--- config.mk ---
export PLATFORM = asap7
export DESIGN_NAME = uart_image_loader_flat
export DESIGN_NICKNAME = d
export VERILOG_FILES = /design/src/rtl/uart_image_loader_if.sv /design/src/rtl/uart_image_loader.sv /design/src/flat_wrapper.sv
export SDC_FILE = /design/constraint.sdc
export NUM_CORES = 1
export LEC_CHECK = 0
export BUFFER_PORTS_ARGS = -buffer_cell BUFx3_ASAP7_75t_R
export CORE_ASPECT_RATIO = 1.4
export CORE_MARGIN = 2
export CORE_UTILIZATION = 45
export CORNER = BC
export DETAILED_ROUTE_END_ITERATION = 16
export GPL_TIMING_DRIVEN = 1
export SLEW_MARGIN = 20
export SYNTH_ARGS = -nofsm -noshare
export SYNTH_HDL_FRONTEND = slang
export SYNTH_SLANG_ARGS = --single-unit
--- constraint.sdc ---
# times in ps, capacitances in fF
create_clock -name clk -period 240 [get_ports clk]
set_input_delay 36 -clock clk [delete_from_list [all_inputs] [get_ports clk]]
set_output_delay 36 -clock clk [all_outputs]
set_load 5 [all_outputs]
--- src/rtl/uart_image_loader_if.sv ---
// Loader bus: the serial input and ack from the outside world, plus the
// byte-write port and status flags toward the image memory / NN stage.
interface uart_image_loader_if #(
    parameter int ADDR_W = 16
);
    logic              rx;
    logic              image_ack;
    logic              wr_en;
    logic [ADDR_W-1:0] wr_addr;
    logic [7:0]        wr_data;
    logic              image_written;
    logic              frame_err;
    logic              busy;

    // Loader side: drives the write port and status flags
    modport master (
        input  rx, image_ack,
        output wr_en, wr_addr, wr_data, image_written, frame_err, busy
    );

    // Environment side: drives the serial line and ack
    modport slave (
        output rx, image_ack,
        input  wr_en, wr_addr, wr_data, image_written, frame_err, busy
    );
endinterface

--- src/rtl/uart_image_loader.sv ---
// UART (8N1, LSB first) receiver that writes one image frame of IMAGE_BYTES
// bytes to consecutive memory addresses, then holds until the consumer acks.
module uart_image_loader #(
    parameter int CLKS_PER_BIT = 4,
    parameter int IMAGE_BYTES  = 784,
    parameter int ADDR_W       = 16
) (
    input  logic                  clk,
    input  logic                  reset,
    uart_image_loader_if.master   bus
);
    localparam int CW = $clog2(CLKS_PER_BIT);
    localparam logic [CW-1:0]     HALF_LAST = CW'(CLKS_PER_BIT/2 - 1);
    localparam logic [CW-1:0]     BIT_LAST  = CW'(CLKS_PER_BIT - 1);
    localparam logic [ADDR_W-1:0] LAST_ADDR = ADDR_W'(IMAGE_BYTES - 1);

    typedef enum logic [2:0] {S_IDLE, S_START, S_DATA, S_STOP, S_BREAK, S_DONE} state_t;

    state_t            state_q, state_d;
    logic [1:0]        sync_q, sync_d;
    logic [CW-1:0]     cnt_q, cnt_d;
    logic [2:0]        bit_q, bit_d;
    logic [7:0]        shift_q, shift_d;
    logic [ADDR_W-1:0] byte_cnt_q, byte_cnt_d;
    logic              wr_en_q, wr_en_d;
    logic [ADDR_W-1:0] wr_addr_q, wr_addr_d;
    logic [7:0]        wr_data_q, wr_data_d;
    logic              iw_q, iw_d;
    logic              fe_q, fe_d;
    logic              rxs;

    assign rxs = sync_q[1];

    // State register; sync resets to the idle line level so reset looks like no start bit
    always_ff @(posedge clk or posedge reset) begin
        if (reset) begin
            state_q    <= S_IDLE;
            sync_q     <= 2'b11;
            cnt_q      <= '0;
            bit_q      <= '0;
            shift_q    <= '0;
            byte_cnt_q <= '0;
            wr_en_q    <= 1'b0;
            wr_addr_q  <= '0;
            wr_data_q  <= '0;
            iw_q       <= 1'b0;
            fe_q       <= 1'b0;
        end else begin
            state_q    <= state_d;
            sync_q     <= sync_d;
            cnt_q      <= cnt_d;
            bit_q      <= bit_d;
            shift_q    <= shift_d;
            byte_cnt_q <= byte_cnt_d;
            wr_en_q    <= wr_en_d;
            wr_addr_q  <= wr_addr_d;
            wr_data_q  <= wr_data_d;
            iw_q       <= iw_d;
            fe_q       <= fe_d;
        end
    end

    // Next-state: mid-bit sampling driven from the start-bit midpoint, write on good stop
    always_comb begin
        state_d    = state_q;
        sync_d     = {sync_q[0], bus.rx};
        cnt_d      = cnt_q;
        bit_d      = bit_q;
        shift_d    = shift_q;
        byte_cnt_d = byte_cnt_q;
        wr_en_d    = 1'b0;
        wr_addr_d  = wr_addr_q;
        wr_data_d  = wr_data_q;
        fe_d       = 1'b0;
        iw_d       = iw_q;

        // Flag rises the cycle after the final address is written
        if (wr_en_q && wr_addr_q == LAST_ADDR) iw_d = 1'b1;

        case (state_q)
            S_IDLE: begin
                if (!rxs) begin
                    state_d = S_START;
                    cnt_d   = '0;
                end
            end
            S_START: begin
                if (cnt_q == HALF_LAST) begin
                    cnt_d = '0;
                    bit_d = '0;
                    // Line back high at mid-start means a glitch, not a character
                    state_d = rxs ? S_IDLE : S_DATA;
                end else begin
                    cnt_d = cnt_q + 1'b1;
                end
            end
            S_DATA: begin
                if (cnt_q == BIT_LAST) begin
                    cnt_d          = '0;
                    shift_d[bit_q] = rxs;
                    if (bit_q == 3'd7) state_d = S_STOP;
                    else               bit_d   = bit_q + 1'b1;
                end else begin
                    cnt_d = cnt_q + 1'b1;
                end
            end
            S_STOP: begin
                if (cnt_q == BIT_LAST) begin
                    cnt_d = '0;
                    if (rxs) begin
                        wr_en_d   = 1'b1;
                        wr_addr_d = byte_cnt_q;
                        wr_data_d = shift_q;
                        // Counter saturates at the last address; ack clears it
                        if (byte_cnt_q == LAST_ADDR) begin
                            state_d = S_DONE;
                        end else begin
                            byte_cnt_d = byte_cnt_q + 1'b1;
                            state_d    = S_IDLE;
                        end
                    end else begin
                        fe_d    = 1'b1;
                        state_d = S_BREAK;
                    end
                end else begin
                    cnt_d = cnt_q + 1'b1;
                end
            end
            S_BREAK: begin
                if (rxs) state_d = S_IDLE;
            end
            S_DONE: begin
                if (bus.image_ack) begin
                    state_d    = S_IDLE;
                    byte_cnt_d = '0;
                    iw_d       = 1'b0;
                end
            end
            default: state_d = S_IDLE;
        endcase
    end

    assign bus.wr_en         = wr_en_q;
    assign bus.wr_addr       = wr_addr_q;
    assign bus.wr_data       = wr_data_q;
    assign bus.image_written = iw_q;
    assign bus.frame_err     = fe_q;
    assign bus.busy          = (state_q != S_IDLE) && (state_q != S_DONE);
endmodule

--- src/flat_wrapper.sv ---
// flat-port wrapper written by rule: the top's interface ports become plain ports
module uart_image_loader_flat 
#(
    parameter int CLKS_PER_BIT = 4,
    parameter int IMAGE_BYTES  = 784,
    parameter int ADDR_W       = 16
)
  (clk, reset, bus_rx, bus_image_ack, bus_wr_en, bus_wr_addr, bus_wr_data, bus_image_written, bus_frame_err, bus_busy);
  uart_image_loader_if #(.ADDR_W(ADDR_W)) bus_i ();
  input  logic clk;
  input  logic reset;
  input wire logic [$bits(bus_i.rx)-1:0] bus_rx;
  input wire logic [$bits(bus_i.image_ack)-1:0] bus_image_ack;
  output wire logic [$bits(bus_i.wr_en)-1:0] bus_wr_en;
  output wire logic [$bits(bus_i.wr_addr)-1:0] bus_wr_addr;
  output wire logic [$bits(bus_i.wr_data)-1:0] bus_wr_data;
  output wire logic [$bits(bus_i.image_written)-1:0] bus_image_written;
  output wire logic [$bits(bus_i.frame_err)-1:0] bus_frame_err;
  output wire logic [$bits(bus_i.busy)-1:0] bus_busy;
  assign bus_i.rx = bus_rx;
  assign bus_i.image_ack = bus_image_ack;
  assign bus_wr_en = bus_i.wr_en;
  assign bus_wr_addr = bus_i.wr_addr;
  assign bus_wr_data = bus_i.wr_data;
  assign bus_image_written = bus_i.image_written;
  assign bus_frame_err = bus_i.frame_err;
  assign bus_busy = bus_i.busy;
  uart_image_loader #(.CLKS_PER_BIT(CLKS_PER_BIT), .IMAGE_BYTES(IMAGE_BYTES), .ADDR_W(ADDR_W)) u_core (.clk(clk), .reset(reset), .bus(bus_i));
endmodule
==> results of run 1 <==
[cell usage in the layout (no fill, tap or decap), types with 8 or more instances in the layout]
cell / Yosys / layout
OA211x2: 8 / 8
DFFASRHQNx1: 61 / 61
OR4x1: 9 / 9
NAND2x1: 33 / 33
INVx1: 50 / 49
AND3x1: 15 / 15
OR3x1: 23 / 23
OA21x2: 32 / 32
OAI22x1: 14 / 14
BUFx3: 4 / 52
TIEHIx1: 1 / 61
BUFx4: 0 / 9
NOR2x1: 11 / 11
[registers in the layout, indices dropped and copies added (netlist names), 2 cells and up]
name                cells
u_core.bus.wr_addr     16
u_core.byte_cnt_q      16
u_core.bus.wr_data      8
u_core.shift_q          8
u_core.bit_q            3
u_core.state_q          3
u_core.cnt_q            2
u_core.sync_q           2
[stage by stage]
stage / instances / cell area, sq um
final: 545 / 59.9
after global placement: 527 / 57.8
after global routing: 545 / 59.9
after floorplan: 411 / 52.9
after detailed placement: 527 / 57.8
after CTS: 545 / 59.9
[how the worst max path moves through the flow]
stage / startpoint / endpoint / slack [ps] / depth (start not counted)
2_1_floorplan: u_core.state_q[2] / u_core.byte_cnt_q[13] / 37 / 7
3_3_place_gp: u_core.state_q[2] / u_core.bus.wr_addr[8] / 29 / 6
3_5_place_dp: u_core.state_q[0] / u_core.byte_cnt_q[4] / 26 / 5
4_1_cts: u_core.state_q[0] / u_core.byte_cnt_q[8] / 23 / 5
5_1_grt: u_core.state_q[0] / u_core.byte_cnt_q[15] / 15 / 5
6_report: u_core.state_q[0] / u_core.byte_cnt_q[15] / 21 / 5
[power groups by stage]
stage	clock, mW	combinational [mW]	sequential (mW)
after floorplan	0	0.771	0.632
after global placement	0	0.934	0.670
after detailed placement	0	0.937	0.671
after CTS	0.332	0.941	0.661
after global routing	0.345	0.977	0.670
final	0.330	0.937	0.661
[what timing repair did]
action | 4_1_cts | 5_1_grt
endpoints found under the hold margin | 2 | 0
setup buffers | 0 | 0
hold buffers | 3 | 0
[area by class of cell]
class | instances | area, sq um | area share (%)
clock buffers | 13 | 1.74 | 2.90
tie cells | 61 | 2.67 | 4.46
flip-flops and latches | 61 | 23.1 | 38.6
repair buffers | 56 | 4.91 | 8.21
well taps | 90 | 2.62 | 4.38
multi-input cells | 209 | 22.3 | 37.2
inverters | 53 | 2.38 | 3.97
clock inverters | 2 | 0.160 | 0.268
[cell families after synthesis]
logic type | after synthesis
other | 1
AND/OR/NAND/NOR | 123
flip-flops | 61
XOR/XNOR | 1
buffers and inverters | 80
AO/OA/AOI/OAI | 85
[per-layer routing]
metal  part of all wire [%]  track usage [%]  vias to the layer above
M3                       56             14.5                      171
M4                      6.2             1.65                       39
M6                        0                0                        0
M2                       34             11.8                     1987
M5                      3.6             2.03                        0
M7                        0                0                        -
M1                        -                -                     1333
[critical path, stage by stage, from the launching register on]
cell and delay (ps):
DFFASRHQNx1 58, INVx2 24, AND3x2 32, AOI22x1 32, OA211x2 46, OAI22x1 10
==> out/summary.txt, run 1 <==
Pre-Repair DR Iteration Count - 4
PortBufs - 31
Status - completed
Clock skew - 2.72 ps
Wire per inst - 1.94 microns
F_max - 4560 MHz
RSZ-0062 raised after global routing - false
WS Path Type - reg -> reg
Power Total - 1.93 mW
Worst reg2reg path endpoint - u_core.byte_cnt_q[15]
DR DRC count - 0
Syn avg cell area - 0.143 sq um
Worst-margin pin slew - 78.9 ps
Async SR Flop Fraction - 100%
Worst setup SP type - flip-flop
Switching power share of the total - 41.3%
First-pass GRT wire length - 1690 microns
Final Net Count - 455
Slew margin rel. - 75.4%
Adder-cell area share of the yosys netlist - 0%
Worst slack, placed - 26.2 ps
Vias in the first global route - 3,328
Cell Area, Synth - 50.2 sq um
Max-cap violations - 0
Switch Pwr - 796 uW
Simple-gate share of the synthesized area - 24.1%
R2R Setup Slk - 21 ps
Post_cts resized - 0
Layout Area Growth over Synthesis - 19.2%
Worst endpoint data arrival time - 250 ps
Final setup TNS - 0 ps
Final ANT Viol Nets - 0
HP Class - in -> async
Combinational Power Share - 48.6%
Max Root-Sink Buffers - 2
Ports - 32
#FFs+latches synth - 61
Overflow after GRT - 0
Core footprint - 108 sq um
FF-to-FF Start - u_core.state_q[0]
Clock share of power - 17.1%
Proportion of layout cells with a drive suffix above 1 - 29.7%
Pwr Density - 32,200 nW/um^2
Antenna diode count - 0
Critical Path Sink Type - flip-flop
Yosys cell types - 39
Ys flop type - DFFASRHQNx1
Clock Root Buffer - BUFx4
Max-slew violation count - 0
Worst-case reg-to-reg path depth - 5
Fill cells - 618
Post-synth top cells - 61 x DFFASRHQNx1, 50 x INVx1, 33 x NAND2x1
Reg power frac - 34.3%
Complex-gate fraction of the synthesized area - 20.0%
Final hold vios - 0
Setup violators final - 0
Hold Slack - 1.53 ps
Starting Density - 46.7%
WP data required - 271 ps
M4 routed WL - 65 microns
Clk sinks - 61
Clock insertion delay at the later pin of the skew report - 46 ps
Leakage Power - 29.9 nW
Synth top area cells - DFFASRHQNx1 46%, OA21x2 6.5%, NAND2x1 5.7%, INVx1 4.4%, OAI22x1 4.1%
M2 wire length - 356 microns
# rows - 45
Fin worst setup slack - 20.7 ps
Clk pin slew, worst setup/hold paths - 16 ps
Die Y - 16.5 microns
DIE AREA - 213 sq um
Gpl congestion - 0.604
Area leader, netlist - DFFASRHQNx1
Post-synth top area share - 46.0%
Total GRT Usage - 6.23%
Drt first-iter violations - 123
Largest family of logic cells by synthesized area - simple AND/OR/NAND/NOR gates
H-tree depth - 3
Worst-path fanout max - 15
Die width - 12.9 microns
Yosys Warn Count - 1
Fin crit period - 219 ps
Period utilization - 91.4%
WL final - 1060 microns
Num CTS Buffers - 9
Int Pwr - 1.13 mW
DR vias - 3,530
Gate Count Post-Synth - 351
CTS tree - built
Post-DP HPWL - 803 microns
Area share of xor/xnor cells in the synthesized design - 0.319%
Sequential element share of the synthesized area - 46.0%
M3 Routed Length - 595 microns
Fin util - 55.7%
Largest net degree at the start of global routing - 29
Via-per-instance ratio - 6.48
Worst vdd ir - 6840 uV
Most common cell in the netlist - DFFASRHQNx1
Note: power is estimated with default switching activity, not from simulation.
==> inputs of run 2 (changes only) <==
PLACE_DENSITY = 0.63   (was unset)
==> out/summary.txt, run 2 (synthesis gave the netlist of run 1 again) <==
Fin worst setup slack - 24.6 ps
Post-Layout Cell Count - 548
Num CTS Buffers - 9
Setup violators final - 0
H-tree depth - 3
Starting Density - 46.7%
HP Class - in -> async
Worst-path fanout max - 17
M4 routed WL - 86 microns
Die width - 12.9 microns
WP data required - 270 ps
First-pass GRT wire length - 1660 microns
Max-slew violation count - 0
Max-cap violations - 0
F_max - 4640 MHz
Layout Area Growth over Synthesis - 19.7%
Int Pwr - 1.14 mW
Clock skew - 2.93 ps
Via-per-instance ratio - 6.51
Final hold vios - 0
Clock Root Buffer - BUFx4
Clk pin slew, worst setup/hold paths - 15 ps
WL final - 1030 microns
Worst slack, placed - 29.7 ps
M2 wire length - 364 microns
RSZ-0062 raised after global routing - false
Final setup TNS - 0 ps
Leakage Power - 30.0 nW
Switch Pwr - 792 uW
Drt first-iter violations - 129
Final Net Count - 458
Final ANT Viol Nets - 0
Most frequent cells in the layout - 61 x DFFASRHQNx1, 61 x TIEHIx1, 54 x BUFx3, 49 x INVx1, 33 x NAND2x1
Overflow after GRT - 0
Clock insertion delay at the later pin of the skew report - 46 ps
Worst endpoint data arrival time - 246 ps
Combinational Power Share - 49.3%
Fin util - 55.9%
Max Root-Sink Buffers - 2
Pwr Density - 32,100 nW/um^2
Worst vdd ir - 6630 uV
Gpl congestion - 0.605
Antenna diode count - 0
Reg power frac - 33.8%
Post_cts resized - 0
Die Y - 16.5 microns
DIE AREA - 213 sq um
Largest net degree at the start of global routing - 39
Total GRT Usage - 6.09%
Pre-Repair DR Iteration Count - 4
Wire per inst - 1.87 microns
Ports - 32
Core footprint - 108 sq um
Switching power share of the total - 41.0%
Status - completed
CTS tree - built
Post-CTS Hold Fix Bufs - 4
Vias in the first global route - 3,321
M3 Routed Length - 538 microns
# rows - 45
Period utilization - 89.8%
Slew margin rel. - 75.0%
DR vias - 3,567
Top layer used by detailed routing - M5
Clock share of power - 17.0%
Worst-margin pin slew - 79.9 ps
WS Path Type - reg -> reg
PortBufs - 31
Fill cells - 622
Post-DP HPWL - 784 microns
Fin crit period - 215 ps
Proportion of layout cells with a drive suffix above 1 - 30.1%
Worst setup SP type - flip-flop
Critical Path Sink Type - flip-flop
Post-CTS Setup Inserts - 0
Placed Instances - 529
DR DRC count - 0
Clk sinks - 61
[run 2: changes by cell type in the layout (fill, tap and decap cells not counted)]
cell,delta
BUFx3,+2
BUFx2,+1
[run 2: critical path, stage by stage, from the launching register on]
cell	delay [ps]
DFFASRHQNx1	58
NOR3x1	22
AND5x2	32
NAND3x2	32
NAND2x2	32
OAI22x1	21
[run 2: path summary, 6_finish.rpt]
check	start	endpoint	slack [ps]	cells past startpoint
max in group asynchronous	reset	u_core.bit_q[2]	166	4
setup reg to reg	u_core.byte_cnt_q[0]	u_core.byte_cnt_q[2]	25	5
hold / removal	reset	u_core.bus.wr_addr[3]	8	3
hold reg to reg	u_core.sync_q[0]	u_core.sync_q[1]	32	1
min in group clk	bus_image_ack	u_core.bus.image_written	8	3
setup / recovery	u_core.byte_cnt_q[0]	u_core.byte_cnt_q[2]	25	5
[run 2: stage by stage]
stage | power (mW) | hold WS [ps] | cell area [sq um]
4_1_cts | 1.94 | 6.56 | 60.1
2_1_floorplan | 1.40 | 26.0 | 52.9
5_1_grt | 2.00 | 6.41 | 60.1
6_report | 1.93 | 7.66 | 60.1
3_3_place_gp | 1.61 | 31.0 | 57.9
3_5_place_dp | 1.62 | 31.7 | 57.9
[run 2: cell type report]
type                            instances  area, sq um  share of cell area [%]
Clock buffer                           13         1.74                    2.89
Clock inverter                          2        0.160                   0.267
Inverter                               53         2.38                    3.95
Multi-Input combinational cell        209         22.3                    37.1
Sequential cell                        61         23.1                    38.5
Tap cell                               90         2.62                    4.36
Tie cell                               61         2.67                    4.44
Timing Repair Buffer                   59         5.16                    8.58
[run 2: power by group through the flow]
stage                     logic, mW  registers [mW]  clock network [mW]
after detailed placement      0.955           0.662                   0
final                         0.952           0.652               0.328
after CTS                     0.959           0.653               0.331
after floorplan               0.771           0.632                   0
after global placement        0.951           0.660                   0
after global routing          0.997           0.660               0.341
[run 2: per-layer routing]
layer / up-vias / track usage (%)
M1: 1339 / -
M5: 0 / 2.16
M6: 0 / 0
M7: - / 0.108
M2: 1999 / 12.7
M4: 35 / 1.68
M3: 194 / 12.9
